## src/rtl/display_scan_ctrl.sv

```systemverilog
// display_scan_ctrl: time-multiplexed scan controller for a 4-digit BCD display.
// Each digit gets one slot of REFRESH_DIV cycles. The first GUARD cycles of a
// slot are blanked to hide ghosting while the digit enables switch over.
//
// Ports:
//   clk         system clock, rising edge
//   rst         synchronous active-high reset
//   enable      scan enable; dropping it abandons the current slot
//   digits_in   four BCD digits, digit i at [4*i+3:4*i]
//   blink_mask  per-digit blink enable, captured at each frame start
//   blink_tick  single-cycle pulse that toggles the blink phase
//   lz_blank    blank digit3 when it is zero (applied live)
//   digit_sel   active digit index
//   digit_val   BCD value for the decoder, 4'hF = blank
//   frame_start one-cycle pulse in the first cycle of each digit-0 slot
module display_scan_ctrl #(
  parameter int unsigned REFRESH_DIV = 100000,
  parameter int unsigned GUARD       = 16
) (
  input  logic        clk,
  input  logic        rst,
  input  logic        enable,
  input  logic [15:0] digits_in,
  input  logic [3:0]  blink_mask,
  input  logic        blink_tick,
  input  logic        lz_blank,
  output logic [1:0]  digit_sel,
  output logic [3:0]  digit_val,
  output logic        frame_start
);

  localparam int unsigned CNT_W = (REFRESH_DIV > 1) ? $clog2(REFRESH_DIV) : 1;
  localparam logic [CNT_W-1:0] CNT_LAST       = CNT_W'(REFRESH_DIV - 1);
  localparam logic [CNT_W-1:0] CNT_GUARD_LAST = CNT_W'(GUARD - 1);
  localparam logic [3:0]       BLANK          = 4'hF;

  typedef enum logic [1:0] {
    ST_OFF   = 2'd0,
    ST_GUARD = 2'd1,
    ST_SHOW  = 2'd2
  } state_t;

  state_t           state;
  logic [CNT_W-1:0] cnt;
  logic [1:0]       sel;
  logic [15:0]      snap;
  logic [3:0]       snap_mask;
  logic             blink_phase;

  logic [3:0]       cur_digit;

  // Scan sequencer: slot counter, digit index and frame snapshot.
  always_ff @(posedge clk) begin
    if (rst) begin
      state       <= ST_OFF;
      cnt         <= '0;
      sel         <= '0;
      snap        <= 16'hFFFF;
      snap_mask   <= '0;
      blink_phase <= 1'b0;
    end else begin
      if (blink_tick) begin
        blink_phase <= ~blink_phase;
      end

      case (state)
        ST_OFF: begin
          cnt <= '0;
          sel <= '0;
          if (enable) begin
            state     <= ST_GUARD;
            snap      <= digits_in;
            snap_mask <= blink_mask;
          end
        end

        ST_GUARD, ST_SHOW: begin
          if (!enable) begin
            // Abandon the slot; takes precedence over a wrap in the same cycle.
            state <= ST_OFF;
            cnt   <= '0;
            sel   <= '0;
          end else if (cnt == CNT_LAST) begin
            cnt   <= '0;
            sel   <= sel + 2'd1;
            state <= ST_GUARD;
            // Snapshot only when wrapping into digit 0 so a frame never tears.
            if (sel == 2'd3) begin
              snap      <= digits_in;
              snap_mask <= blink_mask;
            end
          end else begin
            cnt <= cnt + CNT_W'(1);
            if (cnt == CNT_GUARD_LAST) begin
              state <= ST_SHOW;
            end
          end
        end

        default: begin
          state <= ST_OFF;
          cnt   <= '0;
          sel   <= '0;
        end
      endcase
    end
  end

  assign digit_sel   = sel;
  assign frame_start = (state != ST_OFF) && (sel == 2'd0) && (cnt == '0);

  // Digit value with blink, leading-zero and illegal-code blanking.
  always_comb begin
    cur_digit = snap[{sel, 2'b00} +: 4];
    digit_val = BLANK;
    if (state == ST_SHOW) begin
      if ((blink_phase && snap_mask[sel]) ||
          (lz_blank && (sel == 2'd3) && (cur_digit == 4'd0)) ||
          (cur_digit > 4'd9)) begin
        digit_val = BLANK;
      end else begin
        digit_val = cur_digit;
      end
    end
  end

endmodule

```

## config.mk

```make
export PLATFORM = ihp-sg13g2
export DESIGN_NAME = display_scan_ctrl
export DESIGN_NICKNAME = d
export VERILOG_FILES = /design/src/rtl/display_scan_ctrl.sv
export SDC_FILE = /design/constraint.sdc
export NUM_CORES = 1
export LEC_CHECK = 0
export ABC_AREA = 1
export BUFFER_PORTS_ARGS = -buffer_cell sg13g2_buf_1
export CORE_AREA = 22 22 103 106
export DETAILED_ROUTE_END_ITERATION = 10
export DIE_AREA = 0 0 125 128
export PLACE_DENSITY = 0.81
export REMOVE_ABC_BUFFERS = 1
export SLEW_MARGIN = 10
export SYNTH_ARGS = -nofsm -noshare
export SYNTH_HDL_FRONTEND = slang
export SYNTH_SLANG_ARGS = --single-unit
```

## constraint.sdc

```tcl
create_clock -name clk -period 2.2 [get_ports clk]
set_input_delay 0.11 -clock clk [delete_from_list [all_inputs] [get_ports clk]]
set_output_delay 0.11 -clock clk [all_outputs]
set_load 0.05 [all_outputs]
```

Word level (Yosys, flattened, before mapping)
Cells that the tools add are included.

Bits in registers: 42.

Mux-type cells: 19. Shift operators: 1. $add $sub $neg: 2. Bitwise operators: 3. Magnitude comparators: 2. Reductions and logical operators: 18. Equal/unequal tests: 10.

Operator list (number): 16-bit two-way mux (4); 16-bit one-hot mux with 2 select lines (1); 4-bit two-way mux (6); 17-bit by 1-bit adder with 17-bit output, second input constant (1); 17-bit equality test, second input constant (1); 17-bit by 4-bit equality test with 1-bit output, second input constant (1); 17-bit logical NOT (1); 16-bit by 5-bit variable part select with 4-bit output (1); 2-bit two-way mux (4); 2-bit != test, second input constant (4); 4-bit one-hot mux with 2 select lines (1); 1-bit logical AND (5); 5-bit AND reduction (1); 2-bit equality test, second input constant (2); 4-bit greater-than comparator, second input constant (1); 2-bit logical NOT (2); 4-bit logical NOT (1); 4-bit != test, second input constant (1); 2-bit one-hot mux with 2 select lines (1); 2-bit nonzero test (2); 4-bit OR reduction (1); 2-bit by 3-bit < comparator with 1-bit output, second input constant (1); 1-bit NOT (3); 3-bit OR reduction (1); 7 further kinds (8).

Logic depth before layout (Yosys ltp)
Depth in word-level cells: 7. Mapped depth: 12. Depth with buffers taken out: 11.

Worst setup path before layout
OpenSTA, ideal clock, no wires.

Path type: flip-flop to output port. From: register sel[0] (netlist: digit_sel[0]). To: output port digit_val[0]. Stages on the path, launching flop included: 11. Required time: 2090 ps. Arrival time: 1686 ps. Setup slack: 404 ps. Cell sequence: dfrbpq_1 > inv_1 > nor2_1 > a22oi_1 > and2_1 > nand2_1 > nor2_1 > nand4_1 > nand3_1 > o21ai_1 > nand2_1.

Word-level cells in the longest chain between the ends: 7.

RTL lines: start: declaration (line 45) `logic [1:0] sel;`; start signal: assignment (line 85) `sel <= sel + 2'd1;`; parallel branches: the longest is 5 deep, another holds 4-bit greater-than comparator; 4-bit two-way mux * (line 117) `if ((blink_phase && snap_mask[sel]) ||`; 4-bit two-way mux * (line 116) `if (state == ST_SHOW) begin`; end: declaration (line 28) `output logic [3:0] digit_val,`.

Every way passes the cells marked *. The select of a mux whose other input is x is not followed.

Worst setup path after layout
From: register cnt[1]. To: register snap[11].

Word-level cells in the longest chain between the ends: 3.

RTL lines: start: declaration (line 44) `logic [CNT_W-1:0] cnt;`; start signal: assignment (line 93) `cnt <= cnt + CNT_W'(1);`; 17-bit equality test (line 83) `end else if (cnt == CNT_LAST) begin`; 2-bit != test (no source line); 5-bit AND reduction (no source line); end signal: assignment (line 72) `snap <= digits_in;`; end signal: assignment (line 89) `snap <= digits_in;`; end: declaration (line 46) `logic [15:0] snap;`.

Every way passes these cells. A chain may end at the register's enable or synchronous reset.

==> results.tsv <==
metric	value	unit
p_switching	0.336	mW
final_layout_size_suffix_gt1_share	3.99	%
power_frac_comb	12.4	%
p_sw_share	20.1	%
cts-resized-gates	0	
skew	0.00421	ns
synthesis.instances	261	
finalCritPeriodShare	80.2	%
cts_hold_buf	0	
drtPass1Iterations	4	
synth_top_cell_area_share	53.7	%
max_freq	567	MHz
start_util	57.2	%
drv_fanout	0	
syn_avg_cell_area	14.7	um^2
yosysSeqAreaShare	53.7	%
first_iter_violations	53	
dieArea	0.0160	mm^2
place_congestion	0.489	
p_int	1.34	mW
taps	0	
ios	32	
worstSkewPairLatency	0.22	ns
p_leak	154	nW
tightest_slew	0.327	ns
area_growth_syn_to_layout	17.7	%
cts-root-buf	buf_4	
grt_start_max_net_pins	9	
arrival	1.86	ns
finalHoldViolations	0	
wl	6390	um
setup_tns	0	ns
ir_drop	6.70	mV
grt_pass1_vias	1878	
status	complete, no violations	
antenna_found_initial	0	
ys_types	24	
core_area	0.00671	mm^2
worst_ep_required_time	2.29	ns
rsz0062_at_grt	false	
fill_cells	344	
final_nets	372	
ant_nets	0	
numClockSinks	42	
yosysTopAreaCell	dfrbpq_1	
fin_area	0.00451	mm^2
drc	0	
crit_path_max_fanout	8	
die_w	125	um
critPathCaptureType	register	
power_density	371	mW/mm^2
yosysWarningCount	1	
clkPwrFrac	19.5	%
path_clk_slew	0.04	ns
grt_pass1_wl	10600	um
cts.path.max_buffers	2	
period_needed	1.76	ns
via_per_inst	5.17	
path_class	reg2reg	
place_hpwl	5150	um
cts_htree_levels	3	
dpl_cell_area	0.00435	mm^2
cts_tree	done	
worstSetupStartpointType	register	
synth.cell_area	0.00383	mm^2
grt_usage	5.97	%
rrSetupSlack	0.44	ns
ys_top_cells_by_area	dfrbpq_1 54%, inv_1 7.0%, a21oi_1 6.9%	
worstHoldPathType	in2reg	
cap_violations	0	
setup_viol	0	
cts-buffers-inserted	9	
vias	1815	
io_buffers	31	
pwr-share-seq	68.1	%
ys_ff_latch	42	
grt-ovfl-total	0	
insertedDiodeCount	0	
slew_viol_final	0	
rows	22	
cts_setup_buffers	0	
max-slew-margin-rel	87.0	%
avgRoutedWirePerCell	18.2	um
die_height	128	um
synthesized netlist by cell type, drive strengths merged:
master and number:
xnor2 1, nand4 3, a22oi 8, nor2 33, a21oi 29, tiehi 1
o21ai 26, nand2b 1, nor3 24, nand2 23, nor4 2, inv 50
dfrbpq 42, nand3 6, nor2b 1, buf 8, and2 2, and3 1
placed cells by master (no fill, tap or decap):
master / count
inv_1: 55
dfrbpq_1: 42
tiehi: 42
buf_1: 42
nor2_1: 33
a21oi_1: 29
o21ai_1: 26
nand2_1: 22
nor3_1: 21
buf_4: 9
a22oi_1: 8
nand3_1: 6
nand4_1: 3
nor3_2: 3
and2_1: 2
nor4_1: 2
and3_1: 1
inv_2: 1
nand2_2: 1
nand2b_1: 1
xnor2_1: 1
nor2b_1: 1
final timing paths:
| kind | startpoint | to | cells past startpoint |
|---|---|---|---|
| worst max-delay path | cnt[1] | snap[11] | 12 |
| worst min-delay path | blink_mask[0] | snap_mask[0] | 3 |
| worst max register to register | cnt[1] | snap[11] | 12 |
| worst min register to register | cnt[0] | cnt[0] | 1 |
state kept, by name (all words and copies together) (netlist names):
name	cells
state	2
blink_phase	1
snap_mask	4
digit_sel	2
snap	16
cnt	17
worst max-delay path, cell delays in order (launching register included):
cell and delay [ns]:
dfrbpq_1 0.21, nand2_2 0.08, nor3_2 0.14, inv_1 0.08, nor4_1 0.12, nand2_1 0.16, nor2_1 0.11, nand2_1 0.07
o21ai_1 0.11, buf_1 0.21, buf_1 0.19, a21oi_1 0.10, o21ai_1 0.05
metrics by stage:
step           total power [mW]  hold WS (ns)  setup WS (ns)  util [%]  instances
6_report                   1.67        0.0443          0.437      67.3        351
5_1_grt                    1.75        0.0344          0.223      67.3        351
4_1_cts                    1.69        0.0344          0.421      67.3        351
3_5_place_dp               1.36         0.276          0.439      64.9        336
3_3_place_gp               1.35         0.268          0.583      64.9        336
2_1_floorplan              1.29         0.163          0.404         -        294
power by group through the flow:
stage               sequential, mW  combinational [mW]  clock (mW)
floorplan                     1.14               0.144           0
global placement              1.15               0.199           0
detailed placement            1.15               0.205           0
CTS                           1.14               0.206       0.339
global route                  1.14               0.235       0.369
finish                        1.14               0.207       0.326
layer usage:
layer | vias up | wire length [um] | part of all wire, % | GRT usage [%]
Metal1 | 1020 | - | - | -
Metal2 | 750 | 3580 | 56 | 15.8
Metal5 | - | 25 | 0.39 | 0
Metal3 | 43 | 2600 | 41 | 9.05
Metal4 | 2 | 194 | 3.0 | 0
area by class of cell:
type	instances	area, um^2	share of cell area [%]
Multi-Input combinational cell	160	1410	31.2
Clock inverter	6	32.7	0.724
Timing Repair Buffer	42	305	6.76
Tie cell	42	305	6.76
Clock buffer	9	131	2.90
Inverter	50	274	6.07
Sequential cell	42	2060	45.6
kinds of logic after synthesis:
kind of cell | share of synthesized area (%)
flops | 53.7
buf+inv | 9.42
xor+xnor | 0.379
other cells | 0.189
simple gates | 21.1
compound gates | 15.3
Note: power is estimated with default switching activity, not from simulation.
